### config.mk
export PLATFORM = ihp-sg13g2
export DESIGN_NAME = ecc_decode
export DESIGN_NICKNAME = d
export VERILOG_FILES = /design/src/rtl/ecc_pkg.sv /design/src/rtl/ecc_syndrome.sv /design/src/rtl/ecc_decode.sv
export SDC_FILE = /design/constraint.sdc
export NUM_CORES = 1
export LEC_CHECK = 0
export ABC_AREA = 1
export BUFFER_PORTS_ARGS = -buffer_cell sg13g2_buf_2
export CORE_MARGIN = 20
export CORE_UTILIZATION = 62
export DETAILED_ROUTE_END_ITERATION = 12
export PLACE_DENSITY = 0.95
export SLEW_MARGIN = 20
export SYNTH_ARGS = -nofsm -noshare
export SYNTH_HDL_FRONTEND = slang
export SYNTH_HIERARCHICAL = 1
export SYNTH_SLANG_ARGS = --single-unit
### constraint.sdc
create_clock -name Clock -period 3.9 [get_ports Clock]
set_input_delay 0 -clock Clock [delete_from_list [all_inputs] [get_ports Clock]]
set_output_delay 0 -clock Clock [all_outputs]
set_load 0.03 [all_outputs]
### src/rtl/ecc_pkg.sv
// Shared (39,32) extended-Hamming code definition for the FIFO ECC path.
// Both the write-side encoder and the read-side decoder take the code from here.
package ecc_pkg;

   localparam int DATA_WIDTH = 32;
   localparam int ECC_WIDTH  = 7;
   localparam int SYN_WIDTH  = 6;

   // Codeword position of each data bit: the positions in 1..38 that are not powers of two.
   localparam logic [SYN_WIDTH-1:0] POS [DATA_WIDTH] = '{
      6'd3,  6'd5,  6'd6,  6'd7,  6'd9,  6'd10, 6'd11, 6'd12,
      6'd13, 6'd14, 6'd15, 6'd17, 6'd18, 6'd19, 6'd20, 6'd21,
      6'd22, 6'd23, 6'd24, 6'd25, 6'd26, 6'd27, 6'd28, 6'd29,
      6'd30, 6'd31, 6'd33, 6'd34, 6'd35, 6'd36, 6'd37, 6'd38
   };

   // Highest codeword position; syndromes above this cannot come from a single error.
   localparam logic [SYN_WIDTH-1:0] MAX_POS = 6'd38;

   typedef struct packed {
      logic       hit;   // syndrome names a data-bit position
      logic [4:0] idx;   // which data bit
   } syn_lkp_t;

   typedef enum logic [1:0] {
      DEC_CLEAN,     // no error
      DEC_SBE_CHK,   // single error in a check or parity bit, data already good
      DEC_SBE_DATA,  // single error in a data bit, flip it
      DEC_DBE        // uncorrectable
   } dec_kind_t;

   // Hamming check bits [5:0] only.
   function automatic logic [SYN_WIDTH-1:0] ham_gen(input logic [DATA_WIDTH-1:0] d);
      logic [SYN_WIDTH-1:0] h;
      h = '0;
      for (int i = 0; i < DATA_WIDTH; i++)
         for (int k = 0; k < SYN_WIDTH; k++)
            if (POS[i][k]) h[k] = h[k] ^ d[i];
      return h;
   endfunction

   // Full check word: Hamming bits plus even overall parity in bit 6.
   function automatic logic [ECC_WIDTH-1:0] ecc_gen(input logic [DATA_WIDTH-1:0] d);
      logic [SYN_WIDTH-1:0] h;
      h = ham_gen(d);
      return {(^d) ^ (^h), h};
   endfunction

   // Map a syndrome back to the data bit it points at, if any.
   function automatic syn_lkp_t syn_lookup(input logic [SYN_WIDTH-1:0] s);
      syn_lkp_t r;
      r = '{hit: 1'b0, idx: 5'd0};
      for (int i = 0; i < DATA_WIDTH; i++)
         if (POS[i] == s) begin
            r.hit = 1'b1;
            r.idx = 5'(i);
         end
      return r;
   endfunction

endpackage

### src/rtl/ecc_syndrome.sv
// Combinational syndrome and overall-parity generator for one received codeword.
module ecc_syndrome (
   input  logic [ecc_pkg::DATA_WIDTH-1:0] i_data,
   input  logic [ecc_pkg::ECC_WIDTH-1:0]  i_chk,
   output logic [ecc_pkg::SYN_WIDTH-1:0]  o_syn,
   output logic                           o_par
);
   import ecc_pkg::*;

   logic [SYN_WIDTH-1:0] w_ham;

   // Syndrome is recomputed Hamming vs stored; parity spans all 39 received bits.
   always_comb begin
      w_ham = ham_gen(i_data);
      o_syn = w_ham ^ i_chk[SYN_WIDTH-1:0];
      o_par = (^i_data) ^ (^i_chk);
   end

endmodule

### src/rtl/ecc_decode.sv
// SEC-DED check/correct stage on the FIFO read path: two-stage valid/ready
// pipeline (capture + syndrome, then decode/correct) with saturating error counters.
module ecc_decode #(
   parameter int DATA_WIDTH = 32,
   parameter int ECC_WIDTH  = 7,
   parameter int CNT_WIDTH  = 16
) (
   input  logic                  Clock,
   input  logic                  Reset,
   input  logic                  In_valid,
   output logic                  In_ready,
   input  logic [DATA_WIDTH-1:0] DataIn,
   input  logic [ECC_WIDTH-1:0]  ChkIn,
   output logic                  Out_valid,
   input  logic                  Out_ready,
   output logic [DATA_WIDTH-1:0] DataOut,
   output logic                  Sbe,
   output logic                  Dbe,
   input  logic                  Cnt_clr,
   output logic [CNT_WIDTH-1:0]  SbeCount,
   output logic [CNT_WIDTH-1:0]  DbeCount
);
   import ecc_pkg::*;

   logic                  w_adv;
   logic                  w_hs;

   logic                  r_s1_vld;
   logic [DATA_WIDTH-1:0] r_s1_data;
   logic [ECC_WIDTH-1:0]  r_s1_chk;

   logic [SYN_WIDTH-1:0]  w_syn;
   logic                  w_par;
   syn_lkp_t              w_lkp;
   dec_kind_t             w_kind;
   logic [DATA_WIDTH-1:0] w_fix;

   logic                  r_out_vld;
   logic [DATA_WIDTH-1:0] r_out_data;
   logic                  r_sbe;
   logic                  r_dbe;
   logic [CNT_WIDTH-1:0]  r_sbe_cnt;
   logic [CNT_WIDTH-1:0]  r_dbe_cnt;

   // Whole pipe advances together whenever the output slot is free or draining.
   assign w_adv     = Out_ready | ~r_out_vld;
   assign w_hs      = r_out_vld & Out_ready;
   assign In_ready  = w_adv;
   assign Out_valid = r_out_vld;
   assign DataOut   = r_out_data;
   assign Sbe       = r_sbe;
   assign Dbe       = r_dbe;
   assign SbeCount  = r_sbe_cnt;
   assign DbeCount  = r_dbe_cnt;

   // Stage 1: capture the raw word and its check bits.
   always_ff @(posedge Clock) begin
      if (Reset) begin
         r_s1_vld  <= 1'b0;
         r_s1_data <= '0;
         r_s1_chk  <= '0;
      end else if (w_adv) begin
         r_s1_vld <= In_valid;
         if (In_valid) begin
            r_s1_data <= DataIn;
            r_s1_chk  <= ChkIn;
         end
      end
   end

   ecc_syndrome u_syn (
      .i_data (r_s1_data),
      .i_chk  (r_s1_chk),
      .o_syn  (w_syn),
      .o_par  (w_par)
   );

   // Classify the syndrome/parity pair and build the corrected word.
   always_comb begin
      w_lkp  = syn_lookup(w_syn);
      w_kind = DEC_CLEAN;
      w_fix  = r_s1_data;
      if (w_par) begin
         if (w_lkp.hit) begin
            w_kind = DEC_SBE_DATA;
            w_fix  = r_s1_data ^ (DATA_WIDTH'(1) << w_lkp.idx);
         end else if (w_syn <= MAX_POS) begin
            // syndrome 0 (parity bit) or a power of two (check bit)
            w_kind = DEC_SBE_CHK;
         end else begin
            w_kind = DEC_DBE;
         end
      end else if (w_syn != '0) begin
         w_kind = DEC_DBE;
      end
   end

   // Stage 2: output register; flags are cleared whenever no word is presented.
   always_ff @(posedge Clock) begin
      if (Reset) begin
         r_out_vld  <= 1'b0;
         r_out_data <= '0;
         r_sbe      <= 1'b0;
         r_dbe      <= 1'b0;
      end else if (w_adv) begin
         r_out_vld <= r_s1_vld;
         if (r_s1_vld) begin
            r_out_data <= w_fix;
            r_sbe      <= (w_kind == DEC_SBE_DATA) || (w_kind == DEC_SBE_CHK);
            r_dbe      <= (w_kind == DEC_DBE);
         end else begin
            r_sbe <= 1'b0;
            r_dbe <= 1'b0;
         end
      end
   end

   // Error counters: count once per delivered word, saturate, clear has priority.
   always_ff @(posedge Clock) begin
      if (Reset || Cnt_clr) begin
         r_sbe_cnt <= '0;
         r_dbe_cnt <= '0;
      end else if (w_hs) begin
         if (r_sbe && (r_sbe_cnt != '1)) r_sbe_cnt <= r_sbe_cnt + 1'b1;
         if (r_dbe && (r_dbe_cnt != '1)) r_dbe_cnt <= r_dbe_cnt + 1'b1;
      end
   end

endmodule

### ihp-sg13g2_excerpts/config.mk
# Some lines of ihp-sg13g2/config.mk
# The design's config.mk overrides what is set with ?=.
export DONT_USE_CELLS += \
sg13g2_lgcp_1 \
sg13g2_sighold \
sg13g2_slgcp_1 \
sg13g2_dfrbp_2
export IO_PLACER_V ?= Metal2
export IO_PLACER_H ?= Metal3
export MIN_ROUTING_LAYER    ?= Metal2
export MAX_ROUTING_LAYER    ?= Metal5
### ihp-sg13g2_excerpts/tech.lef
# Some lines of ihp-sg13g2/lef/sg13g2_tech.lef
LAYER Metal2
  TYPE ROUTING ;
  DIRECTION VERTICAL ;
  PITCH 0.48 ;
  WIDTH 0.20 ;
END Metal2
LAYER Metal3
  TYPE ROUTING ;
  DIRECTION HORIZONTAL ;
  PITCH 0.42 ;
  WIDTH 0.20 ;
END Metal3
LAYER Metal4
  TYPE ROUTING ;
  DIRECTION VERTICAL ;
  PITCH 0.48 ;
  WIDTH 0.20 ;
END Metal4
LAYER Metal5
  TYPE ROUTING ;
  DIRECTION HORIZONTAL ;
  PITCH 0.42 ;
  WIDTH 0.20 ;
END Metal5
# Some lines of ihp-sg13g2/lef/sg13g2_stdcell.lef
SITE CoreSite
  CLASS CORE ;
  SIZE 0.48 BY 3.78 ;
END CoreSite
### ihp-sg13g2_excerpts/setRC.tcl
# Some lines of ihp-sg13g2/setRC.tcl
# Resistance in kohm and capacitance in pF, per um of wire. Final timing uses extracted values instead.
set_layer_rc -layer Metal2 -resistance 2.53519E-03 -capacitance 1.69121E-04
set_layer_rc -layer Metal3 -resistance 1.54329E-03 -capacitance 1.82832E-04
set_layer_rc -layer Metal4 -resistance 6.31424E-04 -capacitance 1.66454E-04
set_layer_rc -layer Metal5 -resistance 6.84051E-04 -capacitance 8.57431E-05
set_wire_rc -signal -resistance 2.07259E-03 -capacitance 1.73072E-04
set_wire_rc -clock -resistance 2.48603E-03 -capacitance 1.44812E-04
### ihp-sg13g2_excerpts/cells.lib
/* An excerpt, not the whole library; the values are those that the flow read. It holds, for a
   selection of cell families, the type with the most total area after synthesis of the first run.
   It also covers part of the worst setup path after layout of the first run. Some of that path's
   arcs have their delay table, with only the index points near the path's slews and loads. Other
   cells, attributes and tables are omitted. */
/* ihp-sg13g2/lib/sg13g2_stdcell_typ_1p20V_25C.lib */
library (sg13g2_stdcell_typ_1p20V_25C) {
  delay_model : table_lookup;
  capacitive_load_unit (1,pf);
  leakage_power_unit : "1pW";
  time_unit : "1ns";
  voltage_unit : "1V";
  nom_temperature : 25;
  nom_voltage : 1.2;
  operating_conditions (sg13g2_stdcell_typ_1p20V_25C) {
    process : 1;
    temperature : 25;
    voltage : 1.2;
  }
  lu_table_template (TIMING_DELAY_7x7ds1) {
    variable_1 : input_net_transition;
    variable_2 : total_output_net_capacitance;
  }
  cell (sg13g2_a21oi_1) {
    area : 9.072;
    cell_leakage_power : 114.477;
    pin (Y) {
      direction : "output";
      function : "!((A1*A2)+B1)";
      timing () {
        related_pin : "A1";
        timing_sense : negative_unate;
        timing_type : combinational;
        cell_fall (TIMING_DELAY_7x7ds1) {
          index_1 ("0.0966, 0.174, 0.3294");
          index_2 ("0.001, 0.0234");
          values ( \
            "0.0686326, 0.176287", \
            "0.0868663, 0.213236", \
            "0.112125, 0.271752" \
          );
        }
      }
    }
    pin (A1) {
      direction : "input";
      capacitance : 0.00301392;
    }
    pin (A2) {
      direction : "input";
      capacitance : 0.00304949;
    }
    pin (B1) {
      direction : "input";
      capacitance : 0.00287829;
    }
  }
  cell (sg13g2_dfrbpq_1) {
    area : 48.9888;
    cell_leakage_power : 510.516;
    pin (Q) {
      direction : "output";
      function : "IQ";
    }
    pin (CLK) {
      direction : "input";
      capacitance : 0.00276968;
    }
    pin (D) {
      direction : "input";
      capacitance : 0.00141962;
    }
    pin (RESET_B) {
      direction : "input";
      capacitance : 0.00508666;
    }
    ff (IQ,IQN) {
      clear : "RESET_B'";
      clocked_on : "CLK";
      next_state : "D";
    }
  }
  cell (sg13g2_inv_1) {
    area : 5.4432;
    pin (Y) {
      direction : "output";
      function : "!(A)";
      timing () {
        related_pin : "A";
        timing_sense : negative_unate;
        timing_type : combinational;
        cell_fall (TIMING_DELAY_7x7ds1) {
          index_1 ("0.3294, 0.6408, 1.263");
          index_2 ("0.0234, 0.039");
          values ( \
            "0.20284, 0.259958", \
            "0.278092, 0.355484", \
            "0.382434, 0.493138" \
          );
        }
      }
    }
    pin (A) {
      direction : "input";
      capacitance : 0.00286745;
    }
  }
  cell (sg13g2_nand2_1) {
    area : 7.2576;
    cell_leakage_power : 81.2456;
    pin (Y) {
      direction : "output";
      function : "!(A*B)";
      timing () {
        related_pin : "A";
        timing_sense : negative_unate;
        timing_type : combinational;
        cell_rise (TIMING_DELAY_7x7ds1) {
          index_1 ("0.0966, 0.174");
          index_2 ("0.001, 0.0234");
          values ( \
            "0.0437056, 0.129513", \
            "0.0541793, 0.163308" \
          );
        }
      }
    }
    pin (A) {
      direction : "input";
      capacitance : 0.00288593;
    }
    pin (B) {
      direction : "input";
      capacitance : 0.00297812;
    }
  }
  cell (sg13g2_nor2_1) {
    area : 7.2576;
    pin (Y) {
      direction : "output";
      function : "!(A+B)";
      timing () {
        related_pin : "A";
        timing_sense : negative_unate;
        timing_type : combinational;
        cell_fall (TIMING_DELAY_7x7ds1) {
          index_1 ("0.0186, 0.0966, 0.174");
          index_2 ("0.001, 0.0234");
          values ( \
            "0.025147, 0.0766595", \
            "0.0514367, 0.123247", \
            "0.0665129, 0.158645" \
          );
        }
      }
    }
    pin (A) {
      direction : "input";
      capacitance : 0.00304068;
    }
    pin (B) {
      direction : "input";
      capacitance : 0.00291906;
    }
  }
  cell (sg13g2_o21ai_1) {
    area : 9.072;
    cell_leakage_power : 126.64;
    pin (Y) {
      direction : "output";
      function : "!((A1+A2)*B1)";
    }
    pin (A1) {
      direction : "input";
      capacitance : 0.00337155;
    }
    pin (A2) {
      direction : "input";
      capacitance : 0.0033406;
    }
    pin (B1) {
      direction : "input";
      capacitance : 0.00320963;
    }
  }
  cell (sg13g2_xnor2_1) {
    area : 14.5152;
    cell_leakage_power : 194.767;
    pin (Y) {
      direction : "output";
      function : "!(A^B)";
      timing () {
        related_pin : "B";
        timing_sense : non_unate;
        timing_type : combinational;
        cell_rise (TIMING_DELAY_7x7ds1) {
          index_1 ("0.0186, 0.0966, 0.174, 0.3294");
          index_2 ("0.001, 0.0234, 0.039, 0.0648");
          values ( \
            "0.04714, 0.18021, 0.270233, 0.418857", \
            "0.0754391, 0.216223, 0.306536, 0.455278", \
            "0.0931871, 0.250497, 0.341779, 0.490536", \
            "0.117208, 0.310498, 0.410206, 0.56315" \
          );
        }
      }
    }
    pin (A) {
      direction : "input";
      capacitance : 0.00562179;
    }
    pin (B) {
      direction : "input";
      capacitance : 0.00508831;
    }
  }
}
The excerpt's cells in the synthesized netlist of the first run
Cells by type: dfrbpq_1 (count 107, total area 5241.8 µm²); xnor2_1 (count 117, total area 1698.3 µm²); a21oi_1 (count 95, total area 861.8 µm²); o21ai_1 (count 78, total area 707.6 µm²); nand2_1 (count 80, total area 580.6 µm²); inv_1 (count 84, total area 457.2 µm²); nor2_1 (count 54, total area 391.9 µm²); other types (20) (count 156, total area 1573.0 µm²); total (count 771, total area 11512.3 µm²).

Slew, load and delay along the final worst setup path of the first run
With extracted wires. A load is pins plus wire; the timer also models wire resistance, so a delay can differ from the table's value at that load.

Kind: flip-flop to flip-flop. Launch clock arrival: 0.3360 ns.

Arcs: dfrbpq_1 (timing arc CLK -> Q, edges rise -> rise, input wire delay 0.0000 ns, input transition 0.0372 ns, fanout 3, load capacitance 0.0217 pF, cell delay 0.2255 ns); xnor2_1 (timing arc B -> Y, edges rise -> rise, input wire delay 0.0002 ns, input transition 0.0952 ns, fanout 3, load capacitance 0.0275 pF, cell delay 0.2389 ns); xnor2_1 (timing arc A -> Y, edges rise -> rise, input wire delay 0.0006 ns, input transition 0.2484 ns, fanout 2, load capacitance 0.0131 pF, cell delay 0.1964 ns); xnor2_1 (timing arc B -> Y, edges rise -> rise, input wire delay 0.0000 ns, input transition 0.1576 ns, fanout 1, load capacitance 0.0086 pF, cell delay 0.1418 ns); xnor2_1 (timing arc B -> Y, edges rise -> rise, input wire delay 0.0001 ns, input transition 0.1158 ns, fanout 1, load capacitance 0.0093 pF, cell delay 0.1334 ns); xnor2_1 (timing arc B -> Y, edges rise -> rise, input wire delay 0.0002 ns, input transition 0.1140 ns, fanout 7, load capacitance 0.0447 pF, cell delay 0.3460 ns); inv_1 (timing arc A -> Y, edges rise -> fall, input wire delay 0.0019 ns, input transition 0.3865 ns, fanout 4, load capacitance 0.0242 pF, cell delay 0.2196 ns); nand2_1 (timing arc A -> Y, edges fall -> rise, input wire delay 0.0003 ns, input transition 0.1546 ns, fanout 4, load capacitance 0.0201 pF, cell delay 0.1393 ns); nor2_1 (timing arc A -> Y, edges rise -> fall, input wire delay 0.0003 ns, input transition 0.1218 ns, fanout 4, load capacitance 0.0231 pF, cell delay 0.1334 ns); nand2_1 (timing arc A -> Y, edges fall -> rise, input wire delay 0.0005 ns, input transition 0.0974 ns, fanout 2, load capacitance 0.0082 pF, cell delay 0.0713 ns); nand4_1 (timing arc D -> Y, edges rise -> fall, input wire delay 0.0000 ns, input transition 0.0585 ns, fanout 1, load capacitance 0.0063 pF, cell delay 0.1388 ns); nor3_1 (timing arc A -> Y, edges fall -> rise, input wire delay 0.0001 ns, input transition 0.1084 ns, fanout 2, load capacitance 0.0098 pF, cell delay 0.1838 ns); a21oi_1 (timing arc A1 -> Y, edges rise -> fall, input wire delay 0.0001 ns, input transition 0.1574 ns, fanout 2, load capacitance 0.0124 pF, cell delay 0.1453 ns); nor3_1 (timing arc C -> Y, edges fall -> rise, input wire delay 0.0002 ns, input transition 0.1083 ns, fanout 1, load capacitance 0.0049 pF, cell delay 0.1184 ns); nand2_1 (timing arc A -> Y, edges rise -> fall, input wire delay 0.0000 ns, input transition 0.1095 ns, fanout 1, load capacitance 0.0055 pF, cell delay 0.0783 ns); a21oi_1 (timing arc A1 -> Y, edges fall -> rise, input wire delay 0.0000 ns, input transition 0.0568 ns, fanout 1, load capacitance 0.0033 pF, cell delay 0.0731 ns); dlygate4sd3_1 (timing arc A -> X, edges rise -> rise, input wire delay 0.0000 ns, input transition 0.0611 ns, fanout 1, load capacitance 0.0046 pF, cell delay 0.3797 ns).

Arrival time: 3.3037 ns. Required time: 4.1205 ns. Slack: 0.8169 ns.

==> results.py, run 1 <==
metrics = {
    "outcome": {
        "status": "finished with violations",
        "violations": "fanout limit",
    },
    "sta": {
        "setup_violations": 0,
        "fmax_ghz": 0.3243,
        "worst_pin_slew_ns": 0.3865,
        "skew_ns": 0.01142,
        "tns_ns": 0,
        "period_share_pct": 79.05,
        "slew-limit-headroom_pct": 84.59,
        "rsz0062_at_grt": "false",
        "finalHoldViolCount": 0,
        "layout_min_cycle_time_ns": 3.083,
        "finalWorstSetupSlack_ns": 0.8169,
        "finalMaxSlewViolations": 0,
        "drv_fanout": 1,
    },
    "route": {
        "drc": 0,
        "vias": 6339,
        "drtPass1Iterations": 5,
        "ant_nets": 0,
        "wl_per_cell_um": 26.29,
        "wl_mm": 27.97,
        "drt-vias-per-instance": 5.958,
        "dr.first_iter.drc_count": 413,
    },
    "cells_and_area": {
        "drive_above_1_share_pct": 15.13,
        "area_growth_pct": 25.60,
        "multi_input_area_sq_um": 5519,
        "num-fill-cells": 651,
        "final_util_pct": 80.45,
        "regArea_sq_um": 5242,
        "final_cells": 1064,
        "nets": 1105,
        "antenna_cells": 0,
    },
    "setup_path": {
        "crit_family": "XOR/XNOR gates",
        "critPathKind": "reg -> reg",
        "r2r_start": "r_s1_data[17]",
        "worst_path_max_delay_cell": "dlygate4sd3_1",
        "critPathMaxFanout": 7,
        "crit_top_cell": "xnor2_1",
        "start_kind": "register",
        "cpPeakStageDelay_ns": 0.38,
        "r2r-end": "Dbe",
        "cp.required_ns": 4.12,
        "worstSetupEndpointType": "register",
        "path_cells": "xnor2_1 > xnor2_1 > xnor2_1 > xnor2_1 > xnor2_1 > inv_1 > nand2_1 > nor2_1 > nand2_1 > nand4_1 > nor3_1 > a21oi_1 > nor3_1 > nand2_1 > a21oi_1 > dlygate4sd3_1",
        "rr_worst_depth": 16,
        "ff2ff_setup_slack_ns": 0.82,
        "cp_num_buf_inv": 2,
        "worst_ep_arrival_time_ns": 3.30,
    },
    "cts": {
        "cts_tree": "built",
        "cts_buffers": 17,
        "cts_num_sinks": 107,
        "h-tree-depth": 4,
        "clkLatencyLatePin_ns": 0.34,
        "root_buffer": "buf_4",
        "cts-resized-gates": 0,
        "clockBufferDepth": 2,
        "clkSlewWorstSetupHoldPaths_ns": 0.04,
    },
    "pwr": {
        "pwr-share-clk_pct": 18.3,
        "total_power_mw": 3.266,
        "p_sw_share_pct": 32.73,
        "ir_worst_vdd_uv": 6202,
        "p_leak_nw": 329.7,
        "combPwrFrac_pct": 32.9,
        "power_density_nw_per_um2": 225.9,
        "seq_power_share_pct": 48.8,
        "net-switching-power_mw": 1.069,
        "p_int_mw": 2.197,
    },
    "place": {
        "io_buffer_count": 111,
        "dp_slack_ns": 1.474,
        "dp_hpwl_mm": 19.69,
        "dp.cells": 998,
        "gp_congestion": 0.5313,
    },
    "global_route": {
        "first_global_vias": 6203,
        "grt-ovfl-total": 0,
        "grt.total_usage_pct": 12.09,
        "grt_pass1_wl_mm": 42.66,
        "grt_max_degree": 17,
        "antenna_found_initial": 0,
    },
    "floorplan": {
        "die_area_sq_um": 31070,
        "rows": 35,
        "core_area_sq_um": 17970,
        "initial_core_util_pct": 64.06,
        "num_tap_cells": 0,
        "die_x_um": 176.3,
        "die_h_um": 176.3,
        "num_io_pins": 112,
    },
    "synth": {
        "yosysTopAreaCell": "dfrbpq_1",
        "ys_ff_latch": 107,
        "synth_top_area_share_pct": 45.53,
        "syn_avg_cell_area_sq_um": 14.93,
        "netlist_instances": 771,
        "synth.area.top_cells": "dfrbpq_1 46%, xnor2_1 15%, a21oi_1 7.5%",
        "syn-cell-area_sq_um": 11510,
        "seq_area_frac_synth_pct": 45.53,
        "ys_types": 27,
        "ys_warn_count": 4,
    },
    "job": {
        "drv_cap": 0,
    },
    "worst_hold_path": {
        "min_delay_worst_endpoint": "Out_valid",
        "worstHoldStart": "Reset",
        "hold_path_depth": 3,
        "min_path_type": "in -> reg",
    },
}
-- flip-flops by register name, summed over array words and instances (netlist names) --
name	count
Sbe	1
Out_valid	1
DataOut	32
r_s1_data	32
r_s1_vld	1
SbeCount	16
r_s1_chk	7
Dbe	1
DbeCount	16
-- power groups by stage --
stage / Clock, mW / Sequential (mW) / Combinational [mW]
global route: 0.636 / 1.60 / 1.14
finish: 0.597 / 1.59 / 1.08
global placement: 0 / 1.61 / 0.898
detailed placement: 0 / 1.61 / 0.943
CTS: 0.593 / 1.59 / 1.02
floorplan: 0 / 1.62 / 0.686
-- per-layer routing --
layer   vias up  track usage, %  routed length (um)  part of all wire [%]
Metal1     3040               -                   -                     -
Metal2     2882           31.61               13920                    50
Metal3      413           16.45               10800                    39
Metal4        4           2.471                3214                    11
Metal5        -               0                  33                  0.12
-- layout by cell type (no fill, tap or decap), types with 44 or more instances in the layout --
cell and count:
a21oi_1 95, buf_2 111, dfrbpq_1 107, dlygate4sd3_1 44, inv_1 89, nand2_1 80
nor2_1 54, o21ai_1 78, tiehi 107, xnor2_1 117
-- through the flow --
stage / hold slack [ns] / instance area, sq um
floorplan: 0.1389 / 12280
global placement: 0.1699 / 13320
detailed placement: 0.1761 / 13320
CTS: 0.1828 / 14460
global route: 0.2109 / 14460
finish: 0.2177 / 14460
-- worst reg2reg max path, delay by kind of cell (launching register included) --
family | cells | stage delay, ns
xor+xnor | 5 | 1.06
simple gates | 7 | 0.86
buf+inv | 2 | 0.60
flops | 1 | 0.23
compound gates | 2 | 0.22
-- worst max-delay path by stage --
| stage | from | end | slack [ns] | cells after the start |
|---|---|---|---|---|
| 6_report | r_s1_data[17] | Dbe | 0.82 | 16 |
| 5_1_grt | r_s1_data[17] | Dbe | 0.64 | 16 |
| 4_1_cts | r_s1_data[17] | Dbe | 0.97 | 16 |
| 3_5_place_dp | r_s1_data[17] | Dbe | 1.47 | 15 |
| 3_3_place_gp | r_s1_data[17] | Dbe | 1.59 | 15 |
| 2_1_floorplan | r_s1_data[17] | Dbe | 1.99 | 16 |
-- area by class of cell --
type	count	area share, %
Inverter	85	3.212
Sequential cell	107	36.25
Clock inverter	5	0.1882
Timing Repair Buffer	198	14.09
Clock buffer	17	2.710
Tie cell	107	5.371
Multi-Input combinational cell	545	38.17
-- cells in the mapped netlist (all sizes together) --
master / instances
nor2: 57
nor4: 3
buf: 33
and2: 5
xor2: 12
a22oi: 1
nand4: 5
tiehi: 1
nand3b: 1
o21ai: 78
and3: 2
nand2: 102
xnor2: 117
nor2b: 10
nor3: 22
nand3: 24
nand2b: 7
dfrbpq: 107
inv: 85
a21oi: 99
-- logic make-up (layout without fill, tap and decap cells) --
kind of cell | Yosys count | after routing | synth area share, %
other | 1 | 107 | 0.06304
AO/OA/AOI/OAI | 178 | 178 | 14.23
AND/OR/NAND/NOR | 238 | 238 | 17.45
flip-flops | 107 | 107 | 45.53
XOR/XNOR | 129 | 129 | 16.26
buffers and inverters | 118 | 305 | 6.462
-- what timing repair did --
action                                 CTS  global route
endpoints found under the hold margin   49             0
setup buffers                            0             0
setup endpoints to repair                0             0
hold buffers                            44             0
Power figures use the tool's default switching activity.
==> inputs of run 2 (changes only) <==
--- a/config.mk
+++ b/config.mk
@@ -5,12 +5,12 @@
 export SDC_FILE = /design/constraint.sdc
 export NUM_CORES = 1
 export LEC_CHECK = 0
-export ABC_AREA = 1
+export ABC_AREA = 0
 export BUFFER_PORTS_ARGS = -buffer_cell sg13g2_buf_2
 export CORE_MARGIN = 20
-export CORE_UTILIZATION = 62
+export CORE_UTILIZATION = 52
 export DETAILED_ROUTE_END_ITERATION = 12
-export PLACE_DENSITY = 0.95
+export PLACE_DENSITY = 0.86
 export SLEW_MARGIN = 20
 export SYNTH_ARGS = -nofsm -noshare
 export SYNTH_HDL_FRONTEND = slang
==> constraint.sdc (replaced) <==
create_clock -name Clock -period 2.5 [get_ports Clock]
set_input_delay 0 -clock Clock [delete_from_list [all_inputs] [get_ports Clock]]
set_output_delay 0 -clock Clock [all_outputs]
set_load 0.03 [all_outputs]
==> run 2 against run 1 <==
  * The flow still finishes with violations (fanout limit)
  * Global-route usage is 2.9 points lower
  * Utilization is 10 points lower
  * Sequential cell count stayed put
  * Synthesized area is 3.8% lower
  * Count of clock-buffer cells in the layout stayed put
  * Sequential power is 56% higher
  * Maximum frequency is 35% higher
  * Die area is 11% higher
  * Clock power is 140% higher
  * Hold slack worse by 0.18 ns
  * Synthesized cell count is 7.9% lower
  * Critical endpoint is now DataOut[0]
==> results.py, run 2 <==
metrics = {
    "floorplan": {
        "die_x_um": 185.9,
        "die_h_um": 185.9,
        "num_tap_cells": 0,
        "core_area_sq_um": 20340,
        "initial_core_util_pct": 54.43,
        "rows": 37,
        "num_io_pins": 112,
        "die_area_sq_um": 34560,
    },
    "synth": {
        "synth-main-ff-cell": "dfrbpq_1",
        "synth_top_area_share_pct": 47.35,
        "ys_warn_count": 4,
        "synth.area.top_cells": "dfrbpq_1 47%, xnor2_1 9.8%, nor2_1 7.8%",
        "yosysMostFrequentCell": "nor2_1",
        "syn_avg_cell_area_sq_um": 15.59,
        "ys_types": 34,
        "synth_common_cells": "119 x nor2_1, 109 x nand2_1, 107 x dfrbpq_1",
        "ys_ff_latch": 107,
        "yosysTopAreaCell": "dfrbpq_1",
        "netlist_instances": 710,
        "seq_area_frac_synth_pct": 47.35,
        "syn-cell-area_sq_um": 11070,
    },
    "cells_and_area": {
        "antenna_cells": 0,
        "nets": 1038,
        "area_growth_pct": 29.40,
        "drive_above_1_share_pct": 13.84,
        "layout_common_cells": "119 x nor2_1, 112 x buf_2, 109 x nand2_1, 107 x dfrbpq_1, 107 x tiehi",
        "num-fill-cells": 886,
        "final_common_cell": "nor2_1",
        "final_util_pct": 70.43,
    },
    "cts": {
        "clockBufferDepth": 2,
        "cts_num_sinks": 107,
        "h-tree-depth": 4,
        "clkLatencyLatePin_ns": 0.30,
        "cts_buffers": 17,
        "cts_tree": "built",
        "cts_setup_buffers": 0,
        "root_buffer": "buf_8",
        "clkSlewWorstSetupHoldPaths_ns": 0.03,
    },
    "sta": {
        "worst_pin_slew_ns": 0.3282,
        "finalWorstSetupSlack_ns": 0.2198,
        "finalHoldViolCount": 0,
        "skew_ns": 0.006513,
        "rsz0062_at_grt": "false",
        "finalMaxSlewViolations": 0,
        "layout_min_cycle_time_ns": 2.280,
        "slew-limit-headroom_pct": 86.91,
        "period_share_pct": 91.21,
        "drv_fanout": 1,
        "fmax_ghz": 0.4385,
        "tns_ns": 0,
        "setup_violations": 0,
    },
    "outcome": {
        "violations": "fanout limit",
        "status": "finished with violations",
    },
    "route": {
        "vias": 5438,
        "drtPass1Iterations": 4,
        "wl_per_cell_um": 23.46,
        "drc": 0,
        "wl_mm": 23.39,
        "dr.first_iter.drc_count": 296,
        "drt-vias-per-instance": 5.454,
        "ant_nets": 0,
    },
    "global_route": {
        "grt_max_degree": 17,
        "first_global_vias": 5394,
        "grt.total_usage_pct": 9.195,
        "grt_pass1_wl_mm": 36.18,
        "grt-ovfl-total": 0,
        "antenna_found_initial": 0,
    },
    "place": {
        "io_buffer_count": 111,
        "dp_hpwl_mm": 17.70,
        "gp_congestion": 0.5189,
        "dp_slack_ns": 0.3148,
    },
    "pwr": {
        "p_leak_nw": 478.9,
        "power_density_nw_per_um2": 376.6,
        "ir_worst_vdd_uv": 11060,
        "total_power_mw": 5.395,
    },
    "worst_hold_path": {
        "min_path_type": "in -> reg",
    },
    "setup_path": {
        "start_kind": "register",
        "worst_ep_arrival_time_ns": 2.46,
        "worstSetupEndpointType": "register",
        "critPathMaxFanout": 8,
        "cp.required_ns": 2.68,
        "critPathKind": "reg -> reg",
    },
    "job": {
        "drv_cap": 0,
    },
}
==> run 2: cell families (layout without fill, tap and decap cells) <==
group | count (synthesis) | count (layout) | share of synthesized area, %
other | 1 | 107 | 0.06555
buffers and inverters | 51 | 232 | 3.442
AOI/OAI and AO/OA | 63 | 63 | 5.456
xor gates and xnor gates | 129 | 129 | 16.91
muxes | 2 | 2 | 0.3278
and+or+nand+nor | 357 | 357 | 26.45
DFF | 107 | 107 | 47.35
==> run 2: path summary, 6_finish.rpt <==
check        slack [ns]          start  cells after the start      endpoint
max                0.22  r_s1_data[25]                     11    DataOut[0]
min                0.04          Reset                      3  DbeCount[13]
max reg2reg        0.22  r_s1_data[25]                     11    DataOut[0]
min reg2reg        0.31    DbeCount[3]                      2   DbeCount[3]
==> run 2: routing by layer <==
metal   track usage, %  wire length, um  vias up
Metal5               0                2        -
Metal4          0.1309              945        2
Metal3           12.91             9495      163
Metal2           25.17            12940     2417
Metal1               -                -     2856
==> run 2: area by class of cell <==
| cell class | instances | area, sq um | share of cell area (%) |
|---|---|---|---|
| Clock buffer | 17 | 749.3 | 5.230 |
| Clock inverter | 5 | 27.22 | 0.1900 |
| Inverter | 10 | 54.43 | 0.3799 |
| Multi-Input combinational cell | 551 | 5441 | 37.98 |
| Sequential cell | 107 | 5242 | 36.59 |
| Tie cell | 107 | 776.6 | 5.420 |
| Timing Repair Buffer | 200 | 2036 | 14.21 |
==> run 2: metrics by stage <==
step,hold WS [ns],area (sq um),instances
floorplan,0.1058,11840,816
global placement,0.1730,12860,933
detailed placement,0.1763,12860,933
CTS,0.02339,14330,997
global route,0.04980,14330,997
finish,0.04109,14330,997
==> run 2: where the power goes <==
part           total (mW)  switching [mW]  internal, mW
registers            2.48          0.0526          2.42
clock network        1.45           0.483         0.963
logic                1.47           0.897         0.575
total                5.40            1.43          3.96
==> run 2: what timing repair did <==
item,CTS,global route
hold endpoints to repair,47,0
gates resized for setup,0,0
hold buffers,42,0
==> run 2: worst max-delay path, cell delays in order, from the launching register on <==
cell	delay [ns]
dfrbpq_1	0.23
xnor2_1	0.16
xnor2_1	0.21
xnor2_1	0.19
xnor2_1	0.19
xnor2_1	0.29
nand2b_1	0.24
or3_1	0.13
nand4_1	0.12
a221oi_1	0.18
mux2_1	0.19
nand3_1	0.03
==> inputs of run 3 (changes only) <==
--- a/config.mk
+++ b/config.mk
@@ -8,9 +8,9 @@
 export ABC_AREA = 0
 export BUFFER_PORTS_ARGS = -buffer_cell sg13g2_buf_2
 export CORE_MARGIN = 20
-export CORE_UTILIZATION = 52
+export CORE_UTILIZATION = 62
 export DETAILED_ROUTE_END_ITERATION = 12
-export PLACE_DENSITY = 0.86
+export PLACE_DENSITY = 0.95
 export SLEW_MARGIN = 20
 export SYNTH_ARGS = -nofsm -noshare
 export SYNTH_HDL_FRONTEND = slang
==> constraint.sdc (replaced) <==
create_clock -name Clock -period 2.7 [get_ports Clock]
set_input_delay 0 -clock Clock [delete_from_list [all_inputs] [get_ports Clock]]
set_output_delay 0 -clock Clock [all_outputs]
set_load 0.03 [all_outputs]
==> run 3 against run 2 <==
  * The run still ends with fanout limit unresolved
  * Wire length increased by 14%
  * Count of clock-buffer cells in the layout unchanged
  * Sequential power decreased by 8%
  * Register-to-register slack about the same
  * Utilization increased by 12 points
  * First-iteration DRC count increased by 34%
  * Combinational power decreased by 5%
  * Cell count increased by 0.40%
  * Setup slack improved by 0.0077 ns
  * Design area decreased by 1.9%
  * Global-route usage increased by 2.7 points
  * Critical path type unchanged
  * Critical endpoint is now DataOut[24]
==> results.py, run 3 (synthesis gave the netlist of run 2 again) <==
metrics = {
    "floorplan": {
        "rows": 34,
        "num_tap_cells": 0,
        "die_area_sq_um": 30150,
        "die_x_um": 173.6,
        "die_h_um": 173.6,
        "num_io_pins": 112,
        "initial_core_util_pct": 64.56,
        "core_area_sq_um": 17150,
    },
    "setup_path": {
        "critPathMaxFanout": 7,
        "worst_path_max_delay_cell": "xnor2_1",
        "path_cells": "xnor2_1 > xnor2_1 > xnor2_1 > xnor2_1 > xnor2_1 > buf_1 > nand2b_1 > or2_1 > nor2_1 > xor2_1 > nor2_1 > nor3_1",
        "crit_top_cell": "xnor2_1",
        "cpPeakStageDelay_ns": 0.26,
        "r2r_start": "r_s1_data[25]",
        "worstSetupEndpointType": "register",
        "critPathKind": "reg -> reg",
        "worst_ep_arrival_time_ns": 2.67,
        "start_kind": "register",
        "critPathLaunch": "r_s1_data[25]",
        "crit_family": "XOR/XNOR gates",
        "cp.required_ns": 2.89,
        "cp_num_buf_inv": 1,
    },
    "sta": {
        "drv_fanout": 1,
        "setup_violations": 0,
        "skew_ns": 0.005675,
        "fmax_ghz": 0.4044,
        "period_share_pct": 91.58,
        "finalHoldViolCount": 0,
        "layout_min_cycle_time_ns": 2.473,
        "worst_pin_slew_ns": 0.3405,
        "slew-limit-headroom_pct": 86.42,
        "tns_ns": 0,
        "finalMaxSlewViolations": 0,
        "rsz0062_at_grt": "false",
    },
    "cells_and_area": {
        "final_util_pct": 81.98,
        "num-fill-cells": 618,
        "antenna_cells": 0,
        "nets": 1042,
        "layout_common_cells": "119 x nor2_1, 111 x buf_2, 109 x nand2_1, 107 x dfrbpq_1, 107 x tiehi",
        "regArea_sq_um": 5242,
        "drive_above_1_share_pct": 13.69,
        "multi_input_area_sq_um": 5441,
        "area_growth_pct": 26.99,
        "final_common_cell": "nor2_1",
    },
    "route": {
        "drt-vias-per-instance": 5.951,
        "wl_mm": 26.71,
        "drtPass1Iterations": 4,
        "wl_per_cell_um": 26.69,
        "drc": 0,
        "ant_nets": 0,
        "dr.first_iter.drc_count": 398,
        "vias": 5957,
    },
    "global_route": {
        "antenna_found_initial": 0,
        "first_global_vias": 5900,
        "grt_pass1_wl_mm": 41.31,
        "grt_max_degree": 17,
        "grt-ovfl-total": 0,
        "grt.total_usage_pct": 11.91,
    },
    "cts": {
        "cts_buffers": 17,
        "clockBufferDepth": 2,
        "clkSlewWorstSetupHoldPaths_ns": 0.04,
        "cts_num_sinks": 107,
        "root_buffer": "buf_4",
        "clkLatencyLatePin_ns": 0.34,
        "h-tree-depth": 4,
        "cts_tree": "built",
        "cts_setup_buffers": 0,
    },
    "pwr": {
        "combPwrFrac_pct": 30.8,
        "power_density_nw_per_um2": 322.1,
        "seq_power_share_pct": 50.6,
        "net-switching-power_mw": 1.309,
        "ir_worst_vdd_uv": 14950,
        "p_leak_nw": 294.6,
        "p_sw_share_pct": 28.91,
        "p_int_mw": 3.219,
        "pwr-share-clk_pct": 18.6,
    },
    "outcome": {
        "status": "finished with violations",
        "violations": "fanout limit",
    },
    "job": {
        "drv_cap": 0,
    },
    "place": {
        "gp_congestion": 0.5469,
        "dp_hpwl_mm": 18.65,
        "io_buffer_count": 111,
    },
    "worst_hold_path": {
        "worstHoldStart": "In_valid",
        "min_path_type": "in -> reg",
    },
}
-- run 3: cell type report --
| cell class | instances | area share [%] |
|---|---|---|
| multi-input cells | 551 | 38.70 |
| tie cells | 107 | 5.523 |
| flip-flops and latches | 107 | 37.28 |
| clock inverters | 5 | 0.1936 |
| clock buffers | 17 | 2.787 |
| inverters | 10 | 0.3871 |
| repair buffers | 204 | 15.12 |
-- run 3: metrics by stage --
step / total power, mW / area, sq um / hold WS, ns / setup WS [ns] / instances
2_1_floorplan: 3.338 / 11840 / 0.1058 / 0.8614 / 816
3_3_place_gp: 3.543 / 12840 / 0.1717 / 0.5241 / 930
3_5_place_dp: 3.577 / 12840 / 0.1735 / 0.4492 / 930
4_1_cts: 4.473 / 14060 / 0.1055 / 0.3383 / 1001
5_1_grt: 4.700 / 14060 / 0.1596 / 0.08133 / 1001
6_report: 4.529 / 14060 / 0.1399 / 0.2274 / 1001
-- run 3: per-layer routing --
layer	routed length (um)	vias up	GRT usage [%]
Metal5	30	-	0
Metal4	1957	3	0.8655
Metal3	10970	315	16.97
Metal2	13750	2780	31.67
Metal1	-	2859	-
-- run 3: worst register-to-register path, delay by kind of cell, from the launching register on --
kind,cells,stage delay (ns)
buffers and inverters,1,0.21
flip-flops,1,0.24
XOR/XNOR,6,1.21
AND/OR/NAND/NOR,5,0.68
-- run 3: timing repair --
item | CTS | global route
endpoints found under the hold margin | 48 | 0
hold buffers | 49 | 0
gates resized for setup | 0 | 0
-- run 3: path summary, 6_finish.rpt --
| kind | to | slack, ns | depth (start not counted) |
|---|---|---|---|
| worst min-delay path | r_s1_chk[6] | 0.14 | 5 |
| worst min register to register | Dbe | 0.32 | 2 |
| worst max-delay path | DataOut[24] | 0.23 | 12 |
| worst max register to register | DataOut[24] | 0.23 | 12 |
-- run 3: power by group through the flow --
stage	registers (mW)	clock network (mW)	logic, mW
floorplan	2.34	0	0.998
global placement	2.31	0	1.23
detailed placement	2.31	0	1.26
CTS	2.29	0.852	1.33
global route	2.30	0.912	1.49
finish	2.29	0.844	1.39
